File: src/rtl/drive_pkg.sv
// Shared types for the drive command path: move encodings, source ids, scheduler states
// and the command sanitiser applied before arbitration.
package drive_pkg;

    localparam int CMD_W   = 4;
    localparam int SPEED_W = 4;

    typedef enum logic [3:0] {
        FWD      = 4'b0000,
        FWD_L    = 4'b0001,
        FWD_R    = 4'b0010,
        BACK     = 4'b0011,
        SPIN_CCW = 4'b0100,
        SPIN_CW  = 4'b0101,
        BACK_L   = 4'b0110,
        BACK_R   = 4'b0111,
        STOP     = 4'b1000
    } move_cmd_t;

    typedef enum logic [1:0] {
        NONE = 2'd0,
        MAN  = 2'd1,
        AUTO = 2'd2
    } src_t;

    typedef enum logic {
        IDLE = 1'b0,
        SEND = 1'b1
    } sched_state_t;

    typedef struct packed {
        logic [CMD_W-1:0]   cmd;
        logic [SPEED_W-1:0] speed;
    } drive_word_t;

    // Codes above STOP are not moves; they collapse to STOP, and STOP never carries speed.
    function automatic drive_word_t sanitize(input logic [CMD_W-1:0] cmd,
                                             input logic [SPEED_W-1:0] speed,
                                             input logic [SPEED_W-1:0] max_speed);
        drive_word_t w;
        if (cmd >= STOP) begin
            w.cmd   = STOP;
            w.speed = 4'd0;
        end else begin
            w.cmd   = cmd;
            w.speed = (speed > max_speed) ? max_speed : speed;
        end
        return w;
    endfunction

endpackage

File: src/rtl/drive_cmd_scheduler_if.sv
// valid/ready transfer bus from the scheduler (master) to the uart_comm transmitter (slave).
interface drive_cmd_scheduler_if;
    import drive_pkg::*;

    logic [CMD_W-1:0]   tx_cmd;
    logic [SPEED_W-1:0] tx_speed;
    logic               tx_valid;
    logic               tx_ready;

    modport master (output tx_cmd, output tx_speed, output tx_valid, input tx_ready);
    modport slave  (input tx_cmd, input tx_speed, input tx_valid, output tx_ready);
endinterface

File: src/rtl/drive_cmd_scheduler_ms_tick_gen.sv
// Millisecond prescaler: counts 0..CLK_HZ/1000-1 and emits a registered 1-cycle tick.
module ms_tick_gen #(
    parameter int CLK_HZ = 50_000_000
) (
    input  logic clk,
    input  logic rst,
    output logic tick
);
    localparam int TC = CLK_HZ / 1000;
    localparam int CW = $clog2(TC);
    localparam logic [CW-1:0] TERM = CW'(TC - 1);

    logic [CW-1:0] cnt_r;
    logic          tick_r;

    // Prescaler counter and terminal-count pulse
    always_ff @(posedge clk or posedge rst) begin
        if (rst) begin
            cnt_r  <= '0;
            tick_r <= 1'b0;
        end else if (cnt_r == TERM) begin
            cnt_r  <= '0;
            tick_r <= 1'b1;
        end else begin
            cnt_r  <= cnt_r + CW'(1);
            tick_r <= 1'b0;
        end
    end

    assign tick = tick_r;
endmodule

File: src/rtl/drive_cmd_scheduler.sv
// Arbitrates manual vs autonomous drive commands, enforces a per-source watchdog and
// sequences change-driven plus periodic keep-alive transfers to uart_comm.
module drive_cmd_scheduler
    import drive_pkg::*;
#(
    parameter int CLK_HZ      = 50_000_000,
    parameter int RESEND_MS   = 100,
    parameter int WATCHDOG_MS = 500,
    parameter int MAX_SPEED   = 9
) (
    input  logic                  CLOCK_50,
    input  logic                  reset,
    input  logic [3:0]            man_cmd,
    input  logic [3:0]            man_speed,
    input  logic                  man_valid,
    input  logic                  auto_en,
    input  logic [3:0]            auto_cmd,
    input  logic [3:0]            auto_speed,
    input  logic                  auto_valid,
    drive_cmd_scheduler_if.master tx,
    output logic [1:0]            active_src,
    output logic                  wd_stop
);
    localparam int AGE_W = $clog2(WATCHDOG_MS + 1);
    localparam int RS_W  = $clog2(RESEND_MS + 1);
    localparam logic [AGE_W-1:0]   AGE_MAX   = AGE_W'(WATCHDOG_MS);
    localparam logic [RS_W-1:0]    RS_MAX    = RS_W'(RESEND_MS);
    localparam logic [SPEED_W-1:0] SPEED_MAX = SPEED_W'(MAX_SPEED);
    localparam drive_word_t STOP_WORD  = '{cmd: STOP, speed: 4'd0};
    localparam drive_word_t NEVER_SENT = '{cmd: 4'b1111, speed: 4'b1111};

    logic             tick_s;
    drive_word_t      man_r, auto_r, man_w_s, auto_w_s, sel_s, tx_word_r, last_r;
    logic [AGE_W-1:0] man_age_r, auto_age_r;
    logic             man_loaded_r, auto_loaded_r, man_live_s, auto_live_s;
    src_t             sel_src_s, active_src_r;
    sched_state_t     state_r, state_next_s;
    logic             load_tx_s, accept_s, tx_valid_r, wd_stop_r;
    logic [RS_W-1:0]  resend_r;

    ms_tick_gen #(.CLK_HZ(CLK_HZ)) u_tick (.clk(CLOCK_50), .rst(reset), .tick(tick_s));

    // Source slots: a strobe reloads and restarts the age, which wins over a same-cycle tick
    always_ff @(posedge CLOCK_50 or posedge reset) begin
        if (reset) begin
            man_r         <= STOP_WORD;
            auto_r        <= STOP_WORD;
            man_age_r     <= AGE_MAX;
            auto_age_r    <= AGE_MAX;
            man_loaded_r  <= 1'b0;
            auto_loaded_r <= 1'b0;
        end else begin
            if (man_valid) begin
                man_r        <= '{cmd: man_cmd, speed: man_speed};
                man_age_r    <= '0;
                man_loaded_r <= 1'b1;
            end else if (tick_s && (man_age_r != AGE_MAX)) begin
                man_age_r <= man_age_r + AGE_W'(1);
            end
            if (auto_valid) begin
                auto_r        <= '{cmd: auto_cmd, speed: auto_speed};
                auto_age_r    <= '0;
                auto_loaded_r <= 1'b1;
            end else if (tick_s && (auto_age_r != AGE_MAX)) begin
                auto_age_r <= auto_age_r + AGE_W'(1);
            end
        end
    end

    // Liveness and priority: moving manual > live auto > manual STOP > forced STOP
    always_comb begin
        man_w_s     = sanitize(man_r.cmd, man_r.speed, SPEED_MAX);
        auto_w_s    = sanitize(auto_r.cmd, auto_r.speed, SPEED_MAX);
        man_live_s  = (man_age_r < AGE_MAX);
        auto_live_s = auto_en && (auto_age_r < AGE_MAX);
        sel_s       = STOP_WORD;
        sel_src_s   = NONE;
        if (man_live_s && (man_w_s.cmd != STOP)) begin
            sel_s     = man_w_s;
            sel_src_s = MAN;
        end else if (auto_live_s) begin
            sel_s     = auto_w_s;
            sel_src_s = AUTO;
        end else if (man_live_s) begin
            sel_s     = man_w_s;
            sel_src_s = MAN;
        end else begin
            sel_s     = STOP_WORD;
            sel_src_s = NONE;
        end
    end

    // Scheduler state register
    always_ff @(posedge CLOCK_50 or posedge reset) begin
        if (reset) begin
            state_r <= IDLE;
        end else begin
            state_r <= state_next_s;
        end
    end

    // Next-state: send on change or keep-alive expiry, hold in SEND until accepted
    always_comb begin
        state_next_s = state_r;
        load_tx_s    = 1'b0;
        accept_s     = 1'b0;
        case (state_r)
            IDLE: begin
                if ((sel_s != last_r) || (resend_r == RS_MAX)) begin
                    state_next_s = SEND;
                    load_tx_s    = 1'b1;
                end else begin
                    state_next_s = IDLE;
                end
            end
            SEND: begin
                if (tx.tx_ready) begin
                    state_next_s = IDLE;
                    accept_s     = 1'b1;
                end else begin
                    state_next_s = SEND;
                end
            end
            default: state_next_s = IDLE;
        endcase
    end

    // Transfer datapath, keep-alive timer and status outputs
    always_ff @(posedge CLOCK_50 or posedge reset) begin
        if (reset) begin
            tx_word_r    <= STOP_WORD;
            tx_valid_r   <= 1'b0;
            last_r       <= NEVER_SENT;
            resend_r     <= '0;
            active_src_r <= NONE;
            wd_stop_r    <= 1'b0;
        end else begin
            active_src_r <= sel_src_s;
            wd_stop_r    <= !man_live_s && !auto_live_s && (man_loaded_r || auto_loaded_r);
            if (load_tx_s) begin
                tx_word_r  <= sel_s;
                tx_valid_r <= 1'b1;
            end else if (accept_s) begin
                tx_valid_r <= 1'b0;
                last_r     <= tx_word_r;
            end
            if (accept_s) begin
                resend_r <= '0;
            end else if ((state_r == IDLE) && tick_s && (resend_r != RS_MAX)) begin
                resend_r <= resend_r + RS_W'(1);
            end
        end
    end

    assign tx.tx_cmd   = tx_word_r.cmd;
    assign tx.tx_speed = tx_word_r.speed;
    assign tx.tx_valid = tx_valid_r;
    assign active_src  = active_src_r;
    assign wd_stop     = wd_stop_r;
endmodule

File: src/flat_wrapper.sv
// flat-port wrapper written by rule: the top's interface ports become plain ports
module drive_cmd_scheduler_flat import drive_pkg::*;
#(
    parameter int CLK_HZ      = 50_000_000,
    parameter int RESEND_MS   = 100,
    parameter int WATCHDOG_MS = 500,
    parameter int MAX_SPEED   = 9
)
  (CLOCK_50, reset, man_cmd, man_speed, man_valid, auto_en, auto_cmd, auto_speed, auto_valid, active_src, wd_stop, tx_tx_cmd, tx_tx_speed, tx_tx_valid, tx_tx_ready);
  drive_cmd_scheduler_if tx_i ();
  input  logic CLOCK_50;
  input  logic reset;
  input  logic [3:0] man_cmd;
  input  logic [3:0] man_speed;
  input  logic man_valid;
  input  logic auto_en;
  input  logic [3:0] auto_cmd;
  input  logic [3:0] auto_speed;
  input  logic auto_valid;
  output logic [1:0] active_src;
  output logic wd_stop;
  output wire logic [$bits(tx_i.tx_cmd)-1:0] tx_tx_cmd;
  output wire logic [$bits(tx_i.tx_speed)-1:0] tx_tx_speed;
  output wire logic [$bits(tx_i.tx_valid)-1:0] tx_tx_valid;
  input wire logic [$bits(tx_i.tx_ready)-1:0] tx_tx_ready;
  assign tx_tx_cmd = tx_i.tx_cmd;
  assign tx_tx_speed = tx_i.tx_speed;
  assign tx_tx_valid = tx_i.tx_valid;
  assign tx_i.tx_ready = tx_tx_ready;
  drive_cmd_scheduler #(.CLK_HZ(CLK_HZ), .RESEND_MS(RESEND_MS), .WATCHDOG_MS(WATCHDOG_MS), .MAX_SPEED(MAX_SPEED)) u_core (.CLOCK_50(CLOCK_50), .reset(reset), .man_cmd(man_cmd), .man_speed(man_speed), .man_valid(man_valid), .auto_en(auto_en), .auto_cmd(auto_cmd), .auto_speed(auto_speed), .auto_valid(auto_valid), .tx(tx_i), .active_src(active_src), .wd_stop(wd_stop));
endmodule
File: config.mk
export PLATFORM = asap7
export DESIGN_NAME = drive_cmd_scheduler_flat
export DESIGN_NICKNAME = d
export VERILOG_FILES = /design/src/rtl/drive_pkg.sv /design/src/rtl/drive_cmd_scheduler_if.sv /design/src/rtl/drive_cmd_scheduler_ms_tick_gen.sv /design/src/rtl/drive_cmd_scheduler.sv /design/src/flat_wrapper.sv
export SDC_FILE = /design/constraint.sdc
export NUM_CORES = 1
export LEC_CHECK = 0
export CAP_MARGIN = 20
export CORE_MARGIN = 2
export CORE_UTILIZATION = 63
export CORNER = WC
export CTS_CLUSTER_DIAMETER = 5
export DETAILED_ROUTE_END_ITERATION = 8
export DONT_BUFFER_PORTS = 1
export PLACE_DENSITY_LB_ADDON = 0.08
export SYNTH_ARGS = -nofsm -noshare
export SYNTH_HDL_FRONTEND = slang
export SYNTH_HIERARCHICAL = 1
export SYNTH_MINIMUM_KEEP_SIZE = 0
export SYNTH_SLANG_ARGS = --single-unit
File: constraint.sdc
# times in ps, capacitances in fF
create_clock -name CLOCK_50 -period 680 [get_ports CLOCK_50]
set_input_delay 0 -clock CLOCK_50 [delete_from_list [all_inputs] [get_ports CLOCK_50]]
set_output_delay 0 -clock CLOCK_50 [all_outputs]
set_load 5 [all_outputs]
==> results of run 1 <==
flip-flops by register name, summed over array words and instances (netlist names):
register and flops:
u_core/active_src 2, u_core/tx.tx_valid 1, u_core/man_age_r 9, u_core/u_tick/cnt_r 16, u_core/auto_age_r 9, u_core/man_loaded_r 1
u_core/auto_r 8, u_core/resend_r 7, u_core/u_tick/tick 1, u_core/auto_loaded_r 1, u_core/last_r 8, u_core/tx.tx_cmd 4
u_core/wd_stop 1, u_core/tx.tx_speed 4, u_core/state_r 1, u_core/man_r 8
stage by stage:
stage / cell area, um^2 / setup WS, ps
2_1_floorplan: 64.7 / 130
3_3_place_gp: 65.8 / 118
3_5_place_dp: 65.8 / 108
4_1_cts: 73.8 / 99.4
5_1_grt: 74.5 / 76.5
6_report: 74.5 / 93.1
area by class of cell:
class / count / area (um^2) / area share, %
timing repair buffer: 100 / 7.30 / 9.81
tie: 81 / 3.54 / 4.76
clock buffer: 14 / 1.56 / 2.09
inverter: 47 / 2.08 / 2.80
multi-input combinational: 251 / 27.2 / 36.5
sequential: 81 / 30.7 / 41.2
clock inverter: 1 / 0.0729 / 0.0979
tap: 70 / 2.04 / 2.74
power by group:
group / switching (mW) / total, mW / internal, mW
clock: 0.0350 / 0.0662 / 0.0312
sequential: 0.00588 / 0.0911 / 0.0850
combinational: 0.0265 / 0.0488 / 0.0219
total: 0.0674 / 0.206 / 0.138
cell usage after synthesis (all sizes together) (2+ instances only):
cell type	n
NOR2	4
AOI22	4
NOR3	2
AND3	26
AND4	4
DFFASRHQN	81
OR5	6
AO211	2
AND2	19
BUF	13
OA211	5
OR2	8
NAND2	37
INV	47
OA21	32
XNOR2	7
TIEHI	2
OR4	7
AO21	12
AOI211	3
AND5	3
OAI21	23
XOR2	11
OR3	22
AO22	5
cells by family after synthesis:
kind of cell           count (synthesis)  synth area share, %
XOR/XNOR                              18                 4.73
buffers and inverters                 60                 5.40
other                                  2                0.143
flip-flops                            81                 50.1
AO/OA/AOI/OAI                         94                 18.3
AND/OR/NAND/NOR                      139                 21.3
what timing repair did:
action	CTS	global route
hold buffers	87	10
setup buffers	0	0
hold endpoints to repair	92	10
critical path, cell delays in order (launching register included):
cell and delay (ps):
DFFASRHQNx1 134, AOI211x1 66, AO21x2 76, AND5x1 78
OR3x1 35, AOI221x1 45, NAND3x2 72, AO22x2 50
worst paths after layout:
kind / slack, ps / depth (start not counted) / endpoint
hold reg to reg: 82 / 1 / u_core/tx.tx_speed[1]
hold / removal: 5 / 4 / u_core/u_tick/cnt_r[11]
min in group CLOCK_50: 10 / 5 / u_core/auto_r[5]
max in group asynchronous: 538 / 5 / u_core/last_r[5]
setup / recovery: 93 / 7 / u_core/tx.tx_cmd[3]
setup reg to reg: 93 / 7 / u_core/tx.tx_cmd[3]
layer usage:
metal,part of all wire [%],track usage (%),up-vias
M1,-,-,1618
M2,35,16.7,2372
M3,51,15.0,308
M4,11,2.29,39
M5,3.1,1.97,0
M6,0,0,0
M7,0,0,-
==> flow_metrics.env, run 1 <==
export IMPL_rsz0062_at_grt="false"
export IMPL_start_util_pct=66.3
export IMPL_worst_setup_path_type="reg -> reg"
export IMPL_cts_tree="built"
export IMPL_drt_vias_per_instance=6.72
export IMPL_crit_path_max_fanout=11
export IMPL_cp_end_kind="register"
export IMPL_cts_resized=0
export IMPL_max_cap_violations=0
export IMPL_synth_area_leader_cell="DFFASRHQNx1"
export IMPL_fp_dieH_um=13.9
export IMPL_crit_required_ps=748
export IMPL_yosysSeqAreaShare_pct=50.1
export IMPL_detail_route_wl_per_cell_um=1.80
export IMPL_mostFrequentLayoutCell="BUFx2"
export IMPL_drtPass1Iterations=4
export IMPL_m4_length_um=126
export IMPL_synthTopCellsByArea="DFFASRHQNx1 50%, OA21x2 5.3%, NAND2x1 5.3%"
export IMPL_syn_area_um2=61.3
export IMPL_clk_pin_slew_ps=58
export IMPL_r2r_start="u_core/man_age_r[2]"
export IMPL_cts_buffers=9
export IMPL_totalPowerFinal_uw=206
export IMPL_final_cell_mix="108 x BUFx2, 81 x DFFASRHQNx1, 81 x TIEHIx1"
export IMPL_grt_max_degree=38
export IMPL_yosys_register_bits=81
export IMPL_clock_skew_ps=11.6
export IMPL_tightestPinTransition_ps=255
export IMPL_grt_overflow_total=0
export IMPL_hp_class="in -> async"
export IMPL_drt_total_wl_um=1160
export IMPL_synth_top_area_share_pct=50.1
export IMPL_port_buffers=0
export IMPL_grt_usage_pct=7.35
export IMPL_timing_fmax_mhz=1700
export IMPL_htree_num_levels=3
export IMPL_post_route_util_pct=80.6
export IMPL_synth_warnings=34
export IMPL_arrival_ps=655
export IMPL_ctsRootBufferMaster="BUFx2"
export IMPL_min_period_over_period_pct=86.3
export IMPL_status="completed"
export IMPL_max_slew_margin_pct=20.4
export IMPL_synth_top_flop_cell="DFFASRHQNx1"
export IMPL_finalSetupViolCount=0
export IMPL_synthArstFlopShare_pct=100
export IMPL_min_period_ps=587
export IMPL_synth_cell_type_count=42
export IMPL_layout_cells_non_filler=645
export IMPL_ir_worst_vdd_mv=1.37
export IMPL_final_hold_viol_count=0
export IMPL_clock_latency_ps=99
export IMPL_nets=593
export IMPL_m2_length_um=406
export IMPL_num_fill_cells=403
export IMPL_synth_avg_cell_area_um2=0.156
export IMPL_dp_cells=533
export IMPL_die_area_um2=192
export IMPL_layout_drive_gt1_share_pct=37.9
export IMPL_num_antenna_cells=0
export IMPL_total_leakage_power_nw=700
export IMPL_ant_nets=0
export IMPL_first_global_vias=3912
export IMPL_drc_errors=0
export IMPL_area_growth_pct=21.6
export IMPL_critPathLaunch="u_core/man_age_r[2]"
export IMPL_fp_coreArea_um2=92.4
export IMPL_startpoint_type="register"
export IMPL_tns_ps=0
export IMPL_syn_inst=394
export IMPL_clk_path_buf_depth=2
export IMPL_gp_congestion=0.556
export IMPL_grt_pass1_wl_um=1900
export IMPL_route_m3_wl_um=594
export IMPL_finalMaxSlewViolations=0
export IMPL_rows=35
export IMPL_cts_sinks=81
export IMPL_num_vias=4337
export IMPL_die_w_um=13.9
export IMPL_hold_slack_ps=4.89
export IMPL_ioPinCount=34
export IMPL_dp_hpwl_um=763
export IMPL_drt_iter0_drc=126
export IMPL_powerDensity_nw_per_um2=2770
Power figures use the tool's default switching activity.
==> run 2, diff against run 1 <==
--- a/config.mk
+++ b/config.mk
@@ -7,12 +7,14 @@
 export LEC_CHECK = 0
 export CAP_MARGIN = 20
 export CORE_MARGIN = 2
-export CORE_UTILIZATION = 63
+export CORE_UTILIZATION = 65
 export CORNER = WC
+export CTS_BUF_LIST = BUFx2_ASAP7_75t_R
 export CTS_CLUSTER_DIAMETER = 5
 export DETAILED_ROUTE_END_ITERATION = 8
 export DONT_BUFFER_PORTS = 1
 export PLACE_DENSITY_LB_ADDON = 0.08
+export SKIP_LAST_GASP = 1
 export SYNTH_ARGS = -nofsm -noshare
 export SYNTH_HDL_FRONTEND = slang
 export SYNTH_HIERARCHICAL = 1
==> run 2 against run 1 <==
Net effect:
- sequential cell count did not move
- non-clock buffer count rose by 2
- critical path depth did not move
- utilization rose by 1.1 points
- maximum frequency fell by 0.12%
- clock-buffer cell count fell by 3
- critical path type unchanged
- critical endpoint is now u_core/tx.tx_cmd[1]
- largest cell class unchanged
- largest power group unchanged
==> flow_metrics.env, run 2 (synthesis gave the netlist of run 1 again) <==
export IMPL_grtUsagem4_pct=2.02
export IMPL_regToRegSetupSlack_ps=92
export IMPL_ioPinCount=34
export IMPL_worst_path_buf_inv=0
export IMPL_crit_slowest_cell="DFFASRHQNx1"
export IMPL_cts_sinks=81
export IMPL_finalInstanceArea_um2=74.3
export IMPL_rows=35
export IMPL_port_buffers=0
export IMPL_htree_num_levels=3
export IMPL_grt_max_degree=36
export IMPL_hold_slack_ps=8.01
export IMPL_start_util_pct=67.5
export IMPL_nets=595
export IMPL_arrival_ps=659
export IMPL_startpoint_type="register"
export IMPL_drt_vias_per_instance=6.79
export IMPL_detail_route_wl_per_cell_um=1.82
export IMPL_drt_iter0_drc=80
export IMPL_fp_coreArea_um2=90.8
export IMPL_area_growth_pct=21.2
export IMPL_post_route_util_pct=81.7
export IMPL_dp_cells=534
export IMPL_clk_path_buf_depth=2
export IMPL_place_ws_ps=104
export IMPL_gr_usage_m3_pct=16.0
export IMPL_postCtsSetupBuffers=0
export IMPL_use_m2_pct=15.9
export IMPL_drt_total_wl_um=1180
export IMPL_num_vias=4402
export IMPL_status="completed"
export IMPL_drtPass1Iterations=4
export IMPL_grt_usage_pct=7.48
export IMPL_crit_required_ps=751
export IMPL_top_regs="u_core/u_tick/cnt_r x16, u_core/auto_age_r x9, u_core/man_age_r x9"
export IMPL_layout_cells_non_filler=648
export IMPL_clock_skew_ps=11.2
export IMPL_die_w_um=13.7
export IMPL_rsz0062_at_grt="false"
export IMPL_num_antenna_cells=0
export IMPL_fp_dieH_um=13.7
export IMPL_clk_pin_slew_ps=57
export IMPL_drc_errors=0
export IMPL_cts_tree="built"
export IMPL_min_period_over_period_pct=86.4
export IMPL_ctsHoldBuffers=90
export IMPL_layout_drive_gt1_share_pct=38.2
export IMPL_finalSetupViolCount=0
export IMPL_timing_fmax_mhz=1700
export IMPL_min_period_ps=588
export IMPL_mostFrequentLayoutCell="BUFx2"
export IMPL_ctsRootBufferMaster="BUFx2"
export IMPL_die_area_um2=188
export IMPL_worst_setup_path_type="reg -> reg"
export IMPL_clock_latency_ps=99
export IMPL_place_area_um2=65.9
export IMPL_final_cell_mix="111 x BUFx2, 81 x DFFASRHQNx1, 81 x TIEHIx1"
export IMPL_top_register="u_core/u_tick/cnt_r"
export IMPL_crit_chain="AOI211x1 -> AO21x2 -> AND5x1 -> OR3x1 -> AOI221x1 -> NAND3x2 -> AO22x2"
export IMPL_cts_buffers=9
export IMPL_setup_slack_ps=92.4
export IMPL_crit_path_max_fanout=11
export IMPL_ant_nets=0
export IMPL_max_slew_margin_pct=20.3
export IMPL_critPathTopFamily="compound AO/OA/AOI/OAI gates"
export IMPL_powerDensity_nw_per_um2=2600
export IMPL_totalPowerFinal_uw=193
export IMPL_total_leakage_power_nw=693
export IMPL_tightestPinTransition_ps=255
export IMPL_finalMaxSlewViolations=0
export IMPL_grt_overflow_total=0
export IMPL_hp_class="in -> reg"
export IMPL_largest_register_ffs=16
export IMPL_cpPeakStageDelay_ps=137
export IMPL_final_hold_viol_count=0
export IMPL_dp_hpwl_um=763
export IMPL_num_fill_cells=430
export IMPL_max_cap_violations=0
export IMPL_tns_ps=0
export IMPL_grt_pass1_wl_um=1890
export IMPL_ir_worst_vdd_mv=1.25
export IMPL_cp_end_kind="register"
export IMPL_busiest_layer="M3"
export IMPL_first_global_vias=3949
export IMPL_gp_congestion=0.557
[run 2: cell types whose count changed in the layout (fill, tap and decap cells not counted)]
cell / delta
BUFx10: -1
BUFx2: +3
BUFx6f: +1
BUFx8: -4
INVx2: +1
INVx3: +1
INVx4: +2
[run 2: final cells by class]
cell class / count / area (um^2) / share of cell area, %
Sequential cell: 81 / 30.7 / 41.4
Multi-Input combinational cell: 251 / 27.2 / 36.6
Timing Repair Buffer: 102 / 7.52 / 10.1
Tie cell: 81 / 3.54 / 4.77
Inverter: 47 / 2.08 / 2.81
Tap cell: 70 / 2.04 / 2.75
Clock buffer: 11 / 0.802 / 1.08
Clock inverter: 5 / 0.379 / 0.511
[run 2: metal layers]
metal  share of wire [%]  up-vias  routed length, um
M2                    33     2415                394
M5                   3.1        0                 36
M1                     -     1622                  -
M3                    53      324                627
M6                     0        0                  0
M7                     0        -                  0
M4                    10       41                118
[run 2: worst paths after layout]
kind / end / depth (start not counted) / startpoint
min in group asynchronous: u_core/resend_r[3] / 6 / reset
worst max-delay path: u_core/tx.tx_cmd[1] / 7 / u_core/man_age_r[2]
worst max register to register: u_core/tx.tx_cmd[1] / 7 / u_core/man_age_r[2]
max in group asynchronous: u_core/man_age_r[8] / 7 / reset
worst min-delay path: u_core/man_r[5] / 5 / man_cmd[1]
worst min register to register: u_core/auto_loaded_r / 1 / u_core/auto_loaded_r
[run 2: worst min-delay path, delay by kind of cell]
kind / cells / cell delay (ps)
compound gates: 1 / 34
buf+inv: 4 / 104
[run 2: power breakdown]
group | internal [mW] | switching, mW | leakage [nW]
clock network | 0.0153 | 0.0374 | 16.0
logic | 0.0223 | 0.0268 | 498
registers | 0.0850 | 0.00582 | 179
==> run 3, diff against run 2 <==
--- a/config.mk
+++ b/config.mk
@@ -5,9 +5,8 @@
 export SDC_FILE = /design/constraint.sdc
 export NUM_CORES = 1
 export LEC_CHECK = 0
-export CAP_MARGIN = 20
 export CORE_MARGIN = 2
-export CORE_UTILIZATION = 65
+export CORE_UTILIZATION = 59
 export CORNER = WC
 export CTS_BUF_LIST = BUFx2_ASAP7_75t_R
 export CTS_CLUSTER_DIAMETER = 5
==> constraint.sdc (replaced) <==
# times in ps, capacitances in fF
create_clock -name CLOCK_50 -period 526 [get_ports CLOCK_50]
set_input_delay 0 -clock CLOCK_50 [delete_from_list [all_inputs] [get_ports CLOCK_50]]
set_output_delay 0 -clock CLOCK_50 [all_outputs]
set_load 5 [all_outputs]
==> run 3 against run 2 <==
Net effect:
- the flow now finishes with violations (negative setup slack)
- setup slack lost 120 ps
- maximum frequency grew 6.0%
- first-iteration DRC count is 95% higher
- cell area up 4.8%
- die area up 7.2%
- routed wire length grew 2.6%
- cell count up 7.3%
- critical path depth grew 1
- global-route usage increased by 0.18 points
- combinational power grew 38%
- via count up 2.6%
- utilization decreased by 4.6 points
- critical path type unchanged
- largest power group unchanged
- highest routed layer unchanged
==> flow_metrics.env, run 3 (synthesis gave the netlist of run 1 again) <==
export IMPL_clock_latency_ps=102
export IMPL_drtPass1Iterations=3
export IMPL_arrival_ps=624
export IMPL_tightestPinTransition_ps=251
export IMPL_ant_nets=0
export IMPL_drt_iter0_drc=156
export IMPL_cp_end_kind="register"
export IMPL_ir_worst_vdd_mv=1.84
export IMPL_crit_chain="OR5x1 -> BUFx3 -> OAI21x1 -> OA31x2 -> XOR2x2 -> AOI211x1 -> AO31x2 -> AO22x2"
export IMPL_drc_errors=0
export IMPL_drt_total_wl_um=1210
export IMPL_reg2regPathDepth=8
export IMPL_num_vias=4516
export IMPL_m2_length_um=425
export IMPL_gp_congestion=0.600
export IMPL_detail_route_wl_per_cell_um=1.74
export IMPL_port_buffers=0
export IMPL_powerDensity_nw_per_um2=3220
export IMPL_ioPinCount=34
export IMPL_r2r_start="u_core/auto_age_r[7]"
export IMPL_worst_path_buf_inv=1
export IMPL_ctsRootBufferMaster="BUFx2"
export IMPL_fp_coreArea_um2=101
export IMPL_clk_path_buf_depth=2
export IMPL_mostFrequentLayoutCell="BUFx2"
export IMPL_finalMaxSlewViolations=0
export IMPL_final_hold_viol_count=0
export IMPL_setup_slack_ps=-28.2
export IMPL_crit_required_ps=596
export IMPL_top_regs="u_core/u_tick/cnt_r x16, u_core/auto_age_r x9, u_core/man_age_r x9"
export IMPL_total_leakage_power_nw=754
export IMPL_top_register="u_core/u_tick/cnt_r"
export IMPL_min_to="u_core/wd_stop"
export IMPL_crit_path_max_fanout=8
export IMPL_rsz0062_at_grt="true"
export IMPL_post_route_util_pct=77.2
export IMPL_die_w_um=14.2
export IMPL_crit_slowest_cell="DFFASRHQNx1"
export IMPL_dp_hpwl_um=803
export IMPL_tns_ps=-165
export IMPL_critPathTopFamily="compound AO/OA/AOI/OAI gates"
export IMPL_timing_fmax_mhz=1800
export IMPL_area_growth_pct=27.1
export IMPL_min_period_over_period_pct=105
export IMPL_num_antenna_cells=0
export IMPL_grt_overflow_total=0
export IMPL_start_util_pct=60.7
export IMPL_multi_input_area_um2=27.5
export IMPL_route_m3_wl_um=633
export IMPL_largest_register_ffs=16
export IMPL_drt_vias_per_instance=6.50
export IMPL_rows=37
export IMPL_grt_pass1_wl_um=1990
export IMPL_cts_buffers=9
export IMPL_m4_length_um=116
export IMPL_worst_setup_path_type="reg -> reg"
export IMPL_status="finished, violations left"
export IMPL_min_period_ps=554
export IMPL_whs_path_depth=6
export IMPL_violations="negative setup slack"
export IMPL_hp_class="in -> reg"
export IMPL_num_fill_cells=480
export IMPL_fp_dieH_um=14.2
export IMPL_final_cell_mix="154 x BUFx2, 81 x DFFASRHQNx1, 81 x TIEHIx1"
export IMPL_grt_usage_pct=7.66
export IMPL_htree_num_levels=3
export IMPL_first_global_vias=4113
export IMPL_cts_sinks=81
export IMPL_layout_drive_gt1_share_pct=43.0
export IMPL_die_area_um2=201
export IMPL_clock_skew_ps=12.7
export IMPL_startpoint_type="register"
export IMPL_finalSetupViolCount=10
export IMPL_nets=638
export IMPL_cpPeakStageDelay_ps=103
export IMPL_clk_pin_slew_ps=57
export IMPL_max_slew_margin_pct=21.7
export IMPL_grt_max_degree=34
export IMPL_reg2reg_to="u_core/tx.tx_cmd[3]"
export IMPL_regArea_um2=30.7
export IMPL_hp_start="auto_en"
export IMPL_max_cap_violations=0
export IMPL_regToRegSetupSlack_ps=-28
export IMPL_cts_tree="built"
==> run 3: cell types whose count changed in the layout (fill, tap and decap cells not counted), sizes merged <==
cell and delta:
BUF +44, INV -1
==> run 3: metrics by stage <==
stage               hold WS (ps)  setup WS [ps]  power (mW)  std cells  cell area [um^2]
floorplan                   14.8          -24.1       0.167        473              65.1
global placement            14.2          -8.74       0.174        576              69.2
detailed placement          14.8          -13.0       0.174        576              69.2
CTS                         4.78          -26.9       0.250        693              77.7
global route                7.45          -42.1       0.260        695              77.9
finish                      16.4          -28.2       0.251        695              77.9
==> run 3: worst register-to-register path: cells and delay by family (launching register included) <==
kind,cells,stage delay [ps]
AO/OA/AOI/OAI,5,240
XOR/XNOR,1,43
buffers and inverters,1,42
flip-flops,1,103
AND/OR/NAND/NOR,1,96
==> run 3: timing repair <==
action,in CTS,in global routing
hold endpoints to repair,110,2
endpoints found under the setup margin,10,10
setup buffers,2,1
gates resized for setup,2,0
hold buffers,99,1
pin swaps,14,12
==> run 3: worst max path at each step <==
stage                         start             endpoint  slack (ps)  cells after the start
6_report       u_core/auto_age_r[7]  u_core/tx.tx_cmd[3]         -28                      8
5_1_grt        u_core/auto_age_r[7]  u_core/tx.tx_cmd[3]         -42                      8
4_1_cts        u_core/auto_age_r[8]  u_core/tx.tx_cmd[3]         -27                      8
3_5_place_dp   u_core/auto_age_r[7]  u_core/tx.tx_cmd[1]         -13                      8
3_3_place_gp   u_core/auto_age_r[7]  u_core/tx.tx_cmd[2]          -9                      8
2_1_floorplan   u_core/man_age_r[2]  u_core/tx.tx_cmd[1]         -24                      8
==> run 3: routing by layer <==
metal	vias up	GRT usage (%)	share of wire, %
M5	0	2.52	2.6
M2	2523	16.8	35
M6	0	0	0
M3	254	15.9	52
M4	29	2.22	9.6
M1	1710	-	-
M7	-	0	0
==> run 3: layout make-up <==
type,count,area share (%)
tie cells,81,4.55
well taps,74,2.77
inverters,47,2.70
multi-input cells,251,35.4
clock inverters,4,0.318
repair buffers,145,13.7
flip-flops and latches,81,39.4
clock buffers,12,1.12
==> run 3: power by group <==
group | leakage [nW] | internal (mW) | switching [mW] | total (mW)
Clock | 14.5 | 0.0196 | 0.0459 | 0.0655
Combinational | 560 | 0.0317 | 0.0363 | 0.0686
Sequential | 179 | 0.110 | 0.00680 | 0.117
Total | 754 | 0.161 | 0.0890 | 0.251
